===== src/rtl/sprite_bank_arbiter_if.sv =====
// Bus bundle for the sprite bank arbiter: print-path read port, CPU write port,
// FIFO occupancy and the single-port bank strobe/data lines.
interface sprite_bank_arbiter_if #(
   parameter int ADDR_W = 5,
   parameter int DATA_W = 32,
   parameter int CNT_W  = 3
);
   logic              rd_req;
   logic [ADDR_W-1:0] rd_addr;
   logic              rd_ready;
   logic              rd_valid;
   logic [DATA_W-1:0] rd_data;

   logic              wr_valid;
   logic [ADDR_W-1:0] wr_addr;
   logic [DATA_W-1:0] wr_data;
   logic              wr_ready;
   logic [CNT_W-1:0]  fifo_count;

   logic              bank_en;
   logic              bank_we;
   logic [ADDR_W-1:0] bank_addr;
   logic [DATA_W-1:0] bank_wdata;
   logic [DATA_W-1:0] bank_rdata;

   modport slave (
      input  rd_req, rd_addr, wr_valid, wr_addr, wr_data, bank_rdata,
      output rd_ready, rd_valid, rd_data, wr_ready, fifo_count,
             bank_en, bank_we, bank_addr, bank_wdata
   );

   modport master (
      output rd_req, rd_addr, wr_valid, wr_addr, wr_data, bank_rdata,
      input  rd_ready, rd_valid, rd_data, wr_ready, fifo_count,
             bank_en, bank_we, bank_addr, bank_wdata
   );
endinterface


===== src/rtl/sprite_bank_arbiter.sv =====
// Shares the single-port sprite register bank between the scan-out read path
// (priority) and CPU writes buffered in a small FIFO with a starvation guard.
module sprite_bank_arbiter #(
   parameter int ADDR_W     = 5,
   parameter int DATA_W     = 32,
   parameter int FIFO_DEPTH = 4,
   parameter int MAX_WAIT   = 15
) (
   input logic                  clk,
   input logic                  reset,
   sprite_bank_arbiter_if.slave bus
);
   localparam int PTR_W = $clog2(FIFO_DEPTH);
   localparam int CNT_W = PTR_W + 1;
   localparam int STV_W = $clog2(MAX_WAIT + 1);

   typedef enum logic [1:0] {IDLE, READ, WRITE, FORCE} state_t;

   state_t            state_q, state_d;
   logic [ADDR_W-1:0] fifo_addr_q [FIFO_DEPTH];
   logic [DATA_W-1:0] fifo_data_q [FIFO_DEPTH];
   logic [PTR_W-1:0]  wptr_q, rptr_q, offs;
   logic [CNT_W-1:0]  count_q, count_d;
   logic [STV_W-1:0]  starve_q, starve_d;
   logic              bank_en_q, bank_we_q, rd_valid_q;
   logic [ADDR_W-1:0] bank_addr_q;
   logic [DATA_W-1:0] bank_wdata_q, rd_data_q;
   logic              fifo_empty, hazard, force_wr, rd_ready, rd_fire, pop, push;

   // An entry is live when its distance from the read pointer is below the occupancy.
   always_comb begin
      hazard = 1'b0;
      offs   = '0;
      for (int i = 0; i < FIFO_DEPTH; i++) begin
         offs = PTR_W'(i) - rptr_q;
         if (({1'b0, offs} < count_q) && (fifo_addr_q[i] == bus.rd_addr))
            hazard = 1'b1;
      end
      hazard = hazard && bus.rd_req;
   end

   always_comb begin
      fifo_empty = (count_q == '0);
      force_wr   = (starve_q == STV_W'(MAX_WAIT)) && !fifo_empty;
      rd_ready   = !hazard && !force_wr;
      rd_fire    = bus.rd_req && rd_ready;
      pop        = !fifo_empty && !rd_fire;
      push       = bus.wr_valid && (count_q < CNT_W'(FIFO_DEPTH));
      count_d    = count_q + CNT_W'(push) - CNT_W'(pop);

      state_d = IDLE;
      if (rd_fire)
         state_d = READ;
      else if (pop && force_wr)
         state_d = FORCE;
      else if (pop)
         state_d = WRITE;

      starve_d = starve_q;
      if (pop || fifo_empty)
         starve_d = '0;
      else if (rd_fire && (starve_q != STV_W'(MAX_WAIT)))
         starve_d = starve_q + 1'b1;
   end

   always_ff @(posedge clk) begin
      if (push) begin
         fifo_addr_q[wptr_q] <= bus.wr_addr;
         fifo_data_q[wptr_q] <= bus.wr_data;
      end
   end

   always_ff @(posedge clk or posedge reset) begin
      if (reset) begin
         state_q      <= IDLE;
         wptr_q       <= '0;
         rptr_q       <= '0;
         count_q      <= '0;
         starve_q     <= '0;
         bank_en_q    <= 1'b0;
         bank_we_q    <= 1'b0;
         bank_addr_q  <= '0;
         bank_wdata_q <= '0;
         rd_valid_q   <= 1'b0;
         rd_data_q    <= '0;
      end else begin
         state_q  <= state_d;
         count_q  <= count_d;
         starve_q <= starve_d;
         if (push) wptr_q <= wptr_q + 1'b1;
         if (pop)  rptr_q <= rptr_q + 1'b1;

         bank_en_q <= rd_fire || pop;
         bank_we_q <= pop;
         if (rd_fire) begin
            bank_addr_q <= bus.rd_addr;
         end else if (pop) begin
            bank_addr_q  <= fifo_addr_q[rptr_q];
            bank_wdata_q <= fifo_data_q[rptr_q];
         end

         // A READ grant last cycle means the bank is presenting that word now.
         rd_valid_q <= (state_q == READ);
         if (state_q == READ)
            rd_data_q <= bus.bank_rdata;
      end
   end

   assign bus.rd_ready   = rd_ready && !reset;
   assign bus.wr_ready   = (count_q < CNT_W'(FIFO_DEPTH)) && !reset;
   assign bus.fifo_count = count_q;
   assign bus.bank_en    = bank_en_q;
   assign bus.bank_we    = bank_we_q;
   assign bus.bank_addr  = bank_addr_q;
   assign bus.bank_wdata = bank_wdata_q;
   assign bus.rd_valid   = rd_valid_q;
   assign bus.rd_data    = rd_data_q;
endmodule

===== src/flat_wrapper.sv =====
// flat-port wrapper written by rule: the top's interface ports become plain ports
module sprite_bank_arbiter_flat 
#(
   parameter int ADDR_W     = 5,
   parameter int DATA_W     = 32,
   parameter int FIFO_DEPTH = 4,
   parameter int MAX_WAIT   = 15
)
  (clk, reset, bus_rd_req, bus_rd_addr, bus_wr_valid, bus_wr_addr, bus_wr_data, bus_bank_rdata, bus_rd_ready, bus_rd_valid, bus_rd_data, bus_wr_ready, bus_fifo_count, bus_bank_en, bus_bank_we, bus_bank_addr, bus_bank_wdata);
  sprite_bank_arbiter_if #(.ADDR_W(ADDR_W), .DATA_W(DATA_W)) bus_i ();
  input logic clk;
  input logic reset;
  input wire logic [$bits(bus_i.rd_req)-1:0] bus_rd_req;
  input wire logic [$bits(bus_i.rd_addr)-1:0] bus_rd_addr;
  input wire logic [$bits(bus_i.wr_valid)-1:0] bus_wr_valid;
  input wire logic [$bits(bus_i.wr_addr)-1:0] bus_wr_addr;
  input wire logic [$bits(bus_i.wr_data)-1:0] bus_wr_data;
  input wire logic [$bits(bus_i.bank_rdata)-1:0] bus_bank_rdata;
  output wire logic [$bits(bus_i.rd_ready)-1:0] bus_rd_ready;
  output wire logic [$bits(bus_i.rd_valid)-1:0] bus_rd_valid;
  output wire logic [$bits(bus_i.rd_data)-1:0] bus_rd_data;
  output wire logic [$bits(bus_i.wr_ready)-1:0] bus_wr_ready;
  output wire logic [$bits(bus_i.fifo_count)-1:0] bus_fifo_count;
  output wire logic [$bits(bus_i.bank_en)-1:0] bus_bank_en;
  output wire logic [$bits(bus_i.bank_we)-1:0] bus_bank_we;
  output wire logic [$bits(bus_i.bank_addr)-1:0] bus_bank_addr;
  output wire logic [$bits(bus_i.bank_wdata)-1:0] bus_bank_wdata;
  assign bus_i.rd_req = bus_rd_req;
  assign bus_i.rd_addr = bus_rd_addr;
  assign bus_i.wr_valid = bus_wr_valid;
  assign bus_i.wr_addr = bus_wr_addr;
  assign bus_i.wr_data = bus_wr_data;
  assign bus_i.bank_rdata = bus_bank_rdata;
  assign bus_rd_ready = bus_i.rd_ready;
  assign bus_rd_valid = bus_i.rd_valid;
  assign bus_rd_data = bus_i.rd_data;
  assign bus_wr_ready = bus_i.wr_ready;
  assign bus_fifo_count = bus_i.fifo_count;
  assign bus_bank_en = bus_i.bank_en;
  assign bus_bank_we = bus_i.bank_we;
  assign bus_bank_addr = bus_i.bank_addr;
  assign bus_bank_wdata = bus_i.bank_wdata;
  sprite_bank_arbiter #(.ADDR_W(ADDR_W), .DATA_W(DATA_W), .FIFO_DEPTH(FIFO_DEPTH), .MAX_WAIT(MAX_WAIT)) u_core (.clk(clk), .reset(reset), .bus(bus_i));
endmodule

===== config.mk =====
export PLATFORM = ihp-sg13g2
export DESIGN_NAME = sprite_bank_arbiter_flat
export DESIGN_NICKNAME = d
export VERILOG_FILES = /design/src/rtl/sprite_bank_arbiter_if.sv /design/src/rtl/sprite_bank_arbiter.sv /design/src/flat_wrapper.sv
export SDC_FILE = /design/constraint.sdc
export NUM_CORES = 1
export LEC_CHECK = 0
export BUFFER_PORTS_ARGS = -buffer_cell sg13g2_buf_1
export CORE_MARGIN = 25
export CORE_UTILIZATION = 50
export CTS_BUF_LIST = sg13g2_buf_16
export DETAILED_ROUTE_END_ITERATION = 10
export PLACE_DENSITY = 0.79
export SLEW_MARGIN = 40
export SYNTH_ARGS = -nofsm -noshare
export SYNTH_HDL_FRONTEND = slang
export SYNTH_SLANG_ARGS = --single-unit

===== constraint.sdc =====
create_clock -name clk -period 2.6 [get_ports clk]
set_clock_uncertainty 0.15 [all_clocks]
set_input_delay 0 -clock clk [delete_from_list [all_inputs] [get_ports clk]]
set_output_delay 0 -clock clk [all_outputs]
set_load 0.05 [all_outputs]

==> flow_metrics.tcl, run 1 <==
set metrics [dict create \
    insertedDiodeCount 0 \
    maximum_clock_path_buffer_count 3 \
    power.density_nw_per_um2 666 \
    hpwl_um 24600 \
    rsz0062_at_grt "no" \
    route.metal3.wl_um 16300 \
    first_global_vias 6999 \
    syn-cell-area_um2 18400 \
    die_y_um 242 \
    antenna_violating_nets_post_route 0 \
    io_buffer_count 154 \
    synth_warnings 1 \
    critical_path_buf_inv_count 3 \
    worstSetupPathType "register to register" \
    finalWorstSetupSlack_ns 0.435 \
    final_layout_size_suffix_gt1_share_pct 4.40 \
    max_freq_ghz 0.462 \
    num_io_pins 155 \
    drt_pass1_iterations 4 \
    placedCellCount 973 \
    grt_first_pass_wirelength_um 53400 \
    min_period_ns 2.17 \
    min_period_over_period_pct 83.3 \
    yosysUniqueCellTypes 29 \
    drv_fanout 0 \
    worstSkewPairLatency_ns 0.25 \
    pre_cts_ws_ns 0.451 \
    worst_r2r_path_depth 9 \
    layout-area-overhead-vs-synth_pct 28.4 \
    worst-endpoint-required_ns 2.58 \
    synth-xor-area-share_pct 2.20 \
    initialDrtViolationCount 253 \
    tapCellCount 0 \
    cp-start-kind "register" \
    crit_cells 9 \
    drt_drc_violations_left 0 \
    route.vias.total 6273 \
    basic_gate_share_of_the_synthesized_area_counting_and_or_nand_and_nor_cells_pct 2.72 \
    critPathSlowestCell "sg13g2_buf_1" \
    placement_rows 50 \
    crit_path_end_kind "register" \
    crit_path_frequent_cell "sg13g2_buf_1" \
    overflow 0 \
    detail_route.wirelength.metal2_um 18400 \
    grt_antenna_before_repair 0 \
    routed_wire_length_um 35300 \
    timing.max_slew.rel_slack_pct 76.4 \
    final-instance-count-excl-fill 1091 \
    post_cts_hold_buffers 77 \
    gpl.final_weighted_congestion 0.590 \
    vdd_drop_max_mv 7.91 \
    cts.htree.levels 3 \
    timing_worst_slew_pin_value_ns 0.591 \
    cts_resized 0 \
    timing_max_transition_violations_final 0 \
    routed_via_density 5.75 \
    setup-violations-final 0 \
    cp_cell_sequence "buf_1 > xor2_1 > nor3_1 > nor3_1 > a221oi_1 > a21oi_1 > buf_1 > buf_1 > mux2_1" \
    synthesis.instances 655 \
    synth-compound-area-share_pct 1.71 \
    post-cts-setup-buffers 0 \
    cp_slowest_stage_delay_ns 0.27 \
    post-route-util_pct 65.4 \
    outcome "completed" \
    route.detailed.wl_per_inst_um 32.4 \
    worstPathMaxFanout 8 \
    die_width_um 242 \
    max_cap_viol_count 0 \
    whs_path_depth 2 \
    finalHoldViolCount 0 \
    cts.sink_count 232 \
    clkTransAtPathRegs_ns 0.02 \
    pin_count_of_the_biggest_net_entering_global_routing 9 \
    post_synth.cell_area_avg_um2 28.1 \
    start_util_pct 50.9 \
    synth_mux_area_share_pct 28.6 \
    worstPathArrival_ns 2.15 \
    dieArea_um2 58600 \
    metal4_wirelength_um 647 \
    core-area_um2 36200 \
    synth.ff_latch_count 232 \
    setup_tns_after_final_layout_ns 0 \
    clockRootBuffer "sg13g2_buf_16" \
    layout.nets 1168 \
    critical-path-top-delay-family "buffers and inverters" \
    cellLeakagePower_uw 0.991 \
    combinational_family_with_the_most_area_after_synthesis "multiplexers" \
    cts_made_buffers 38 \
    hold_class "register to register" \
    ys_seq_area_share_pct 61.6 \
    tritoncts "built" \
    groute.usage.overall_pct 7.95 \
]
report_power, final:
part / switching, uW / total, uW / internal, uW
sequential: 666 / 7930 / 7260
combinational: 2230 / 4480 / 2250
clock: 1070 / 3360 / 2290
cell type report:
cell class                 count  area (um^2)
clock buffer                  41         1860
fill                        1541        12500
inverter                       7         39.9
multi-input combinational    369         6500
sequential                   232        11400
tie                          148         1070
timing repair buffer         294         2840
worst min-delay path, delay by kind of cell (launching register included):
family / cells / cell delay (ns)
flops: 1 / 0.18
compound gates: 1 / 0.05
buf+inv: 1 / 0.04
cell families (layout without fill, tap and decap cells):
| group | Yosys count | in the layout |
|---|---|---|
| other | 1 | 148 |
| AND/OR/NAND/NOR | 59 | 59 |
| buffers and inverters | 53 | 342 |
| flip-flops | 232 | 232 |
| XOR/XNOR | 28 | 28 |
| AO/OA/AOI/OAI | 32 | 32 |
| multiplexers | 250 | 250 |
cells in the mapped netlist:
library cell	count	share of area [%]
sg13g2_a21o_1	1	0.069
sg13g2_a21oi_1	12	0.59
sg13g2_a221oi_1	3	0.24
sg13g2_a22oi_1	3	0.18
sg13g2_and2_1	4	0.20
sg13g2_buf_1	12	0.47
sg13g2_buf_2	20	0.98
sg13g2_buf_4	7	0.55
sg13g2_buf_8	6	0.77
sg13g2_dfrbpq_1	232	62
sg13g2_dlygate4sd1_1	1	0.079
sg13g2_inv_1	6	0.18
sg13g2_inv_2	1	0.039
sg13g2_mux2_1	213	21
sg13g2_mux4_1	37	7.6
sg13g2_nand2_1	20	0.79
sg13g2_nand2b_2	1	0.079
sg13g2_nand3_1	4	0.20
sg13g2_nand4_1	2	0.12
sg13g2_nor2_1	9	0.35
sg13g2_nor2b_1	7	0.34
sg13g2_nor3_1	8	0.39
sg13g2_nor3_2	1	0.089
sg13g2_nor4_1	1	0.059
sg13g2_o21ai_1	13	0.64
sg13g2_or2_1	2	0.098
sg13g2_tiehi	1	0.039
sg13g2_xnor2_1	15	1.2
sg13g2_xor2_1	13	1.0
worst paths after layout:
path                                           from                        end  slack, ns
max                        u_core.bus.fifo_count[1]  u_core.bus.bank_wdata[31]       0.43
max reg2reg                u_core.bus.fifo_count[1]  u_core.bus.bank_wdata[31]       0.43
min in group asynchronous                     reset   u_core.bus.fifo_count[1]       0.40
min                              u_core.starve_q[3]         u_core.starve_q[3]       0.15
min reg2reg                      u_core.starve_q[3]         u_core.starve_q[3]       0.15
max in group asynchronous                     reset      u_core.bus.rd_data[7]       1.12
stage by stage:
| step | power (uW) | cell area, um^2 | hold WS (ns) |
|---|---|---|---|
| finish | 15800 | 23700 | 0.152 |
| global route | 16400 | 23700 | 0.139 |
| CTS | 15800 | 23700 | 0.131 |
| detailed placement | 12400 | 20600 | 0.0406 |
| global placement | 12300 | 20600 | 0.0406 |
| floorplan | 11400 | 19500 | -0.0293 |
cell usage in the layout (no fill, tap or decap), types with 6 or more instances in the layout:
master / synthesis / routed
sg13g2_tiehi: 1 / 148
sg13g2_nor2b_1: 7 / 7
sg13g2_nand2_1: 20 / 20
sg13g2_buf_1: 12 / 213
sg13g2_nor3_1: 8 / 8
sg13g2_dlygate4sd3_1: 0 / 77
sg13g2_inv_1: 6 / 6
sg13g2_mux4_1: 37 / 37
sg13g2_nor2_1: 9 / 9
sg13g2_buf_16: 0 / 41
sg13g2_xnor2_1: 15 / 15
sg13g2_o21ai_1: 13 / 13
sg13g2_a21oi_1: 12 / 12
sg13g2_dfrbpq_1: 232 / 232
sg13g2_mux2_1: 213 / 213
sg13g2_xor2_1: 13 / 13
metal layers:
layer	vias up	share of wire [%]	track usage, %
Metal1	3321	-	-
Metal2	2890	52	19.0
Metal3	62	46	13.1
Metal4	0	1.8	0.290
Metal5	-	0	0
flip-flops by register name (all words and copies together), names as in the netlist, 2 cells and up:
register and count:
u_core.bus.bank_addr 5, u_core.bus.bank_wdata 32, u_core.bus.fifo_count 3, u_core.bus.rd_data 32, u_core.fifo_addr_q 20, u_core.fifo_data_q 128, u_core.rptr_q 2, u_core.starve_q 4
u_core.wptr_q 2
Note: power is estimated with default switching activity, not from simulation.
==> inputs of run 2 (changes only) <==
- clock period: 2.6 -> 2.2 ns (I/O delays scaled with it)
==> run 2 against run 1 <==
Against the previous run: routed wire length grew 0.98%; setup slack worse by 0.23 ns; first-iteration DRC count grew 13%; critical path depth stayed put; power is 19% higher; critical path type unchanged; hold slack improved by 0.00058 ns; sequential power is 18% higher; final area grew 0.53%; combinational power increased by 19%; clock power rose by 18%; sequential share of layout area fell by 0.25 points.
==> flow_metrics.tcl, run 2 (same netlist as run 1, synthesis figures left out) <==
set metrics [dict create \
    setup-violations-final 0 \
    max_freq_ghz 0.500 \
    crit_path_end_kind "register" \
    final_layout_size_suffix_gt1_share_pct 5.56 \
    core-area_um2 36200 \
    setup_tns_after_final_layout_ns 0 \
    cts.htree.levels 3 \
    die_width_um 242 \
    worstSkewPairLatency_ns 0.25 \
    route.metal3.wl_um 16200 \
    clkTransAtPathRegs_ns 0.02 \
    num_io_pins 155 \
    route.vias.total 6339 \
    tritoncts "built" \
    filler_cell_count 1534 \
    grt_first_pass_wirelength_um 53700 \
    die_y_um 242 \
    hpwl_um 25400 \
    post-cts-setup-buffers 0 \
    top_signal_layer_used "Metal4" \
    worstPathMaxFanout 8 \
    drt_pass1_iterations 4 \
    routed_via_density 5.78 \
    io_buffer_count 154 \
    cts.sink_count 232 \
    power.density_nw_per_um2 785 \
    cts_made_buffers 38 \
    antenna_violating_nets_post_route 0 \
    finalHoldViolCount 0 \
    post_dp_cell_area_um2 20700 \
    route.detailed.wl_per_inst_um 32.5 \
    worstPathArrival_ns 1.98 \
    whs_path_depth 2 \
    holdWs_ns 0.153 \
    dieArea_um2 58600 \
    timing.max_slew.rel_slack_pct 82.5 \
    insertedDiodeCount 0 \
    routed_wire_length_um 35700 \
    layout.nets 1174 \
    tapCellCount 0 \
    worst-endpoint-required_ns 2.18 \
    pin_count_of_the_biggest_net_entering_global_routing 9 \
    largest_register_ffs 128 \
    start_util_pct 50.9 \
    grt_antenna_before_repair 0 \
    timing_worst_slew_pin_value_ns 0.438 \
    layout.cells.most_common "sg13g2_dfrbpq_1" \
    placement_rows 50 \
    metal4_wirelength_um 867 \
    final_cell_mix "232 x sg13g2_dfrbpq_1, 213 x sg13g2_mux2_1, 206 x sg13g2_buf_1" \
    drv_fanout 0 \
    worstSetupPathType "register to register" \
    detail_route.wirelength.metal2_um 18600 \
    clockRootBuffer "sg13g2_buf_16" \
    hold_class "register to register" \
    min_period_over_period_pct 90.9 \
    min_period_ns 2.00 \
    worst_r2r_path_depth 9 \
    final-instance-count-excl-fill 1097 \
    initialDrtViolationCount 287 \
    overflow 0 \
    max_flop_register "u_core.fifo_data_q" \
    maximum_clock_path_buffer_count 3 \
    cellLeakagePower_uw 0.985 \
    first_global_vias 7027 \
    vdd_drop_max_mv 7.98 \
    cp-start-kind "register" \
    groute.usage.overall_pct 8.01 \
    gpl.final_weighted_congestion 0.588 \
    placedCellCount 979 \
    timing_max_transition_violations_final 0 \
    outcome "completed" \
    rsz0062_at_grt "no" \
    max_cap_viol_count 0 \
    reg2reg_setup_slack_ns 0.20 \
    layout-area-overhead-vs-synth_pct 29.1 \
    fin_area_um2 23800 \
    drt_drc_violations_left 0 \
]
run 2: critical path, stage by stage (launching register included):
cell	delay (ns)
sg13g2_dfrbpq_1	0.25
sg13g2_buf_1	0.17
sg13g2_xor2_1	0.13
sg13g2_nor3_1	0.05
sg13g2_nor3_1	0.19
sg13g2_a221oi_1	0.16
sg13g2_a21oi_1	0.18
sg13g2_buf_2	0.15
sg13g2_buf_1	0.22
sg13g2_mux2_1	0.22
run 2: report_power, final:
group / switching [uW] / total [uW] / internal (uW)
Combinational: 2660 / 5350 / 2690
Sequential: 787 / 9370 / 8580
Clock: 1260 / 3970 / 2710
Total: 4710 / 18700 / 14000
run 2: path summary, 6_finish.rpt:
path	startpoint	end
max in group asynchronous	reset	u_core.bus.rd_data[29]
hold reg to reg	u_core.starve_q[3]	u_core.starve_q[3]
hold / removal	u_core.starve_q[3]	u_core.starve_q[3]
setup reg to reg	u_core.bus.fifo_count[1]	u_core.bus.bank_wdata[6]
min in group asynchronous	reset	u_core.bus.fifo_count[0]
setup / recovery	u_core.bus.fifo_count[1]	u_core.bus.bank_wdata[6]
run 2: final cells by class:
class	instances	area, um^2	share of cell area [%]
clock buffer	41	1860	7.81
inverter	7	39.9	0.168
multi-input combinational	369	6500	27.3
sequential	232	11400	47.8
tie	148	1070	4.51
timing repair buffer	300	2960	12.5
run 2: stage by stage:
step | util [%] | setup WS, ns | total power [uW]
finish | 65.8 | 0.201 | 18700
global route | 65.8 | 0.0498 | 19400
CTS | 65.8 | 0.189 | 18700
detailed placement | 57.1 | 0.193 | 14700
global placement | 57.1 | 0.269 | 14500
floorplan | - | 0.245 | 13500
run 2: what timing repair did:
item | 4_1_cts | 5_1_grt
hold endpoints to repair | 194 | 0
setup endpoints to repair | 0 | 0
gates resized for setup | 0 | 0
hold buffers | 77 | 0
run 2: layer usage:
metal   GRT usage [%]  vias up
Metal3           12.8       80
Metal1              -     3331
Metal5              0        -
Metal4          0.268        0
Metal2           19.7     2928
==> inputs of run 3 (changes only) <==
- ABC_AREA: default -> 1
==> run 3 against run 2 <==
Against the previous run: fmax decreased by 0.75%; power is 1.3% lower; critical endpoint is now u_core.bus.fifo_count[1]; sequential power shrank 2.1%; largest power group unchanged; synthesized area rose by 3.4%; via count is 34% higher; setup slack worse by 0.015 ns; combinational power decreased by 0.9%; cell count increased by 37%; register-to-register slack got worse by 0.02 ns.
==> flow_metrics.tcl, run 3 <==
set metrics [dict create \
    portion_of_synthesized_cell_area_occupied_by_the_leading_cell_type_pct 59.6 \
    placement_rows 51 \
    layout-area-overhead-vs-synth_pct 28.2 \
    largest_register_ffs 128 \
    clockRootBuffer "sg13g2_buf_16" \
    hpwl_um 28700 \
    reg2reg_setup_slack_ns 0.19 \
    pin_count_of_the_biggest_net_entering_global_routing 9 \
    synth_warnings 1 \
    maximum_clock_path_buffer_count 3 \
    antenna_violating_nets_post_route 0 \
    die_width_um 245 \
    min_period_ns 2.01 \
    clkTransAtPathRegs_ns 0.02 \
    r2r-end "u_core.bus.fifo_count[1]" \
    yosysUniqueCellTypes 28 \
    cts_made_buffers 38 \
    timing_max_transition_violations_final 0 \
    dominant_cells_by_area_after_synthesis "sg13g2_dfrbpq_1 60%, sg13g2_nand2_1 10%, sg13g2_o21ai_1 7.1%" \
    filler_cell_count 1778 \
    rr_startpoint "u_core.rptr_q[0]" \
    post-synth-top-count-cell "sg13g2_nand2_1" \
    worstSetupPathType "register to register" \
    cts.sink_count 232 \
    post_synth.cell_area_avg_um2 18.3 \
    layout.cells.most_common "sg13g2_nand2_1" \
    crit_cells 16 \
    power.density_nw_per_um2 755 \
    die_y_um 245 \
    pwr-share-comb_pct 28.7 \
    route.detailed.wl_per_inst_um 26.1 \
    min_period_over_period_pct 91.6 \
    synth-compound-area-share_pct 13.1 \
    postSynth.topFlopCell "sg13g2_dfrbpq_1" \
    synth_area_leader_cell "sg13g2_dfrbpq_1" \
    drv_fanout 0 \
    final_cell_mix "269 x sg13g2_nand2_1, 251 x sg13g2_buf_1, 232 x sg13g2_dfrbpq_1" \
    final_layout_size_suffix_gt1_share_pct 5.87 \
    ys_seq_area_share_pct 59.6 \
    cts.htree.levels 3 \
    clock_power_share_pct 21.6 \
    seqPwrFrac_pct 49.7 \
    yosys-top-cells-count "269 x sg13g2_nand2_1, 232 x sg13g2_dfrbpq_1, 149 x sg13g2_o21ai_1" \
    combinational_family_with_the_most_area_after_synthesis "compound AO/OA/AOI/OAI gates" \
    routed_via_density 5.67 \
    io_buffer_count 154 \
    dieArea_um2 60100 \
    worst-endpoint-required_ns 2.18 \
    vdd_drop_max_mv 15.7 \
    route.vias.total 8512 \
    drt_pass1_iterations 5 \
    initialDrtViolationCount 405 \
    core-area_um2 37500 \
    worstSetupEndpoint "u_core.bus.fifo_count[1]" \
    synth.ff_latch_count 232 \
    num_io_pins 155 \
    whs_path_depth 1 \
    tritoncts "built" \
    synth_mux_area_share_pct 6.09 \
    gpl.final_weighted_congestion 0.607 \
    start_util_pct 50.9 \
    worstSetupStartpoint "u_core.rptr_q[0]" \
    first_global_vias 8997 \
    total_power_uw 18400 \
    grt_antenna_before_repair 0 \
    critical_path_buf_inv_count 3 \
    worstPathMaxFanout 8 \
    timing_worst_slew_pin_value_ns 0.456 \
    outcome "completed" \
    worst_r2r_path_depth 16 \
    routed_wire_length_um 39100 \
    critPathSlowestCell "sg13g2_nand4_1" \
    cp_slowest_stage_delay_ns 0.38 \
    rsz0062_at_grt "no" \
    overflow 0 \
    groute.usage.overall_pct 8.49 \
    cp_cell_sequence "buf_1 > nor2_2 > nor2_2 > nor2_1 > nor2_1 > nand2_2 > nand2_2 > nor2b_2 > nand4_1 > inv_8 > buf_1 > nand2_1 > nand2_2 > nand2_1 > nand2_1 > nand2_1" \
    grt_first_pass_wirelength_um 61300 \
    finalWorstSetupSlack_ns 0.185 \
    crit_path_frequent_cell "sg13g2_nand2_1" \
    pre_cts_ws_ns 0.209 \
    hold_class "register to register" \
    synthesis.instances 1040 \
    crit_path_end_kind "register" \
    netSwitchingPower_uw 5400 \
    worstSkewPairLatency_ns 0.25 \
    cts_resized 0 \
    cellLeakagePower_uw 0.994 \
    max_cap_viol_count 0 \
    swShare_pct 29.3 \
    cellInternalPower_uw 13000 \
    insertedDiodeCount 0 \
    max_flop_register "u_core.fifo_data_q" \
    finalHoldViolCount 0 \
    synth-xor-area-share_pct 1.75 \
    tapCellCount 0 \
    setup-violations-final 0 \
    drt_drc_violations_left 0 \
    basic_gate_share_of_the_synthesized_area_counting_and_or_nand_and_nor_cells_pct 13.0 \
    setup_tns_after_final_layout_ns 0 \
    syn-cell-area_um2 19100 \
    max_freq_ghz 0.496 \
    min_from "u_core.starve_q[0]" \
    critical-path-top-delay-family "simple AND/OR/NAND/NOR gates" \
    timing.max_slew.rel_slack_pct 81.8 \
    cp-start-kind "register" \
    worstPathArrival_ns 2.00 \
    layout.nets 1577 \
]
==> run 3: what timing repair did <==
item | CTS | global route
hold buffers | 77 | 0
setup buffers | 0 | 0
endpoints found under the hold margin | 194 | 0
==> run 3: worst min path at each step <==
stage	endpoint
after floorplan	bus_wr_ready
final	u_core.starve_q[0]
after detailed placement	u_core.bus.rd_data[10]
after global placement	u_core.bus.rd_data[10]
after CTS	u_core.bus.rd_data[5]
after global routing	u_core.starve_q[0]
==> run 3: per-layer routing <==
layer   global-route usage [%]  part of all wire (%)  vias to the layer above  routed length (um)
Metal3                    14.0                    46                      144               18200
Metal4                  0.0283                   1.8                        0                 707
Metal2                    20.5                    52                     3939               20200
Metal1                       -                     -                     4429                   -
Metal5                       0                     0                        -                   0
==> run 3: power by group through the flow <==
stage / clock (uW) / sequential (uW) / combinational (uW)
finish: 3980 / 9170 / 5300
global route: 4160 / 9310 / 5810
CTS: 4010 / 9150 / 5290
detailed placement: 0 / 9180 / 5170
global placement: 0 / 9130 / 5020
floorplan: 0 / 10100 / 2970
==> run 3: area by class of cell <==
class | instances | area (um^2) | share of cell area (%)
tie | 148 | 1070 | 4.40
sequential | 232 | 11400 | 46.5
multi-input combinational | 677 | 6470 | 26.5
timing repair buffer | 349 | 3350 | 13.7
inverter | 53 | 310 | 1.27
clock buffer | 41 | 1860 | 7.61
==> run 3: stage by stage <==
| stage | std cells | cell area, um^2 | hold slack [ns] | utilization (%) |
|---|---|---|---|---|
| 2_1_floorplan | 1187 | 20100 | -0.0293 | - |
| 3_3_place_gp | 1382 | 21300 | 0.0451 | 56.9 |
| 3_5_place_dp | 1382 | 21300 | 0.0466 | 56.9 |
| 4_1_cts | 1500 | 24400 | 0.125 | 65.2 |
| 5_1_grt | 1500 | 24400 | 0.136 | 65.2 |
| 6_report | 1500 | 24400 | 0.127 | 65.2 |
==> run 3: cells by family (layout without fill, tap and decap cells) <==
group / count (synthesis) / in the layout
multiplexers: 64 / 64
buffers and inverters: 130 / 443
AND/OR/NAND/NOR: 324 / 324
AO/OA/AOI/OAI: 266 / 266
other: 1 / 148
XOR/XNOR: 23 / 23
flip-flops: 232 / 232
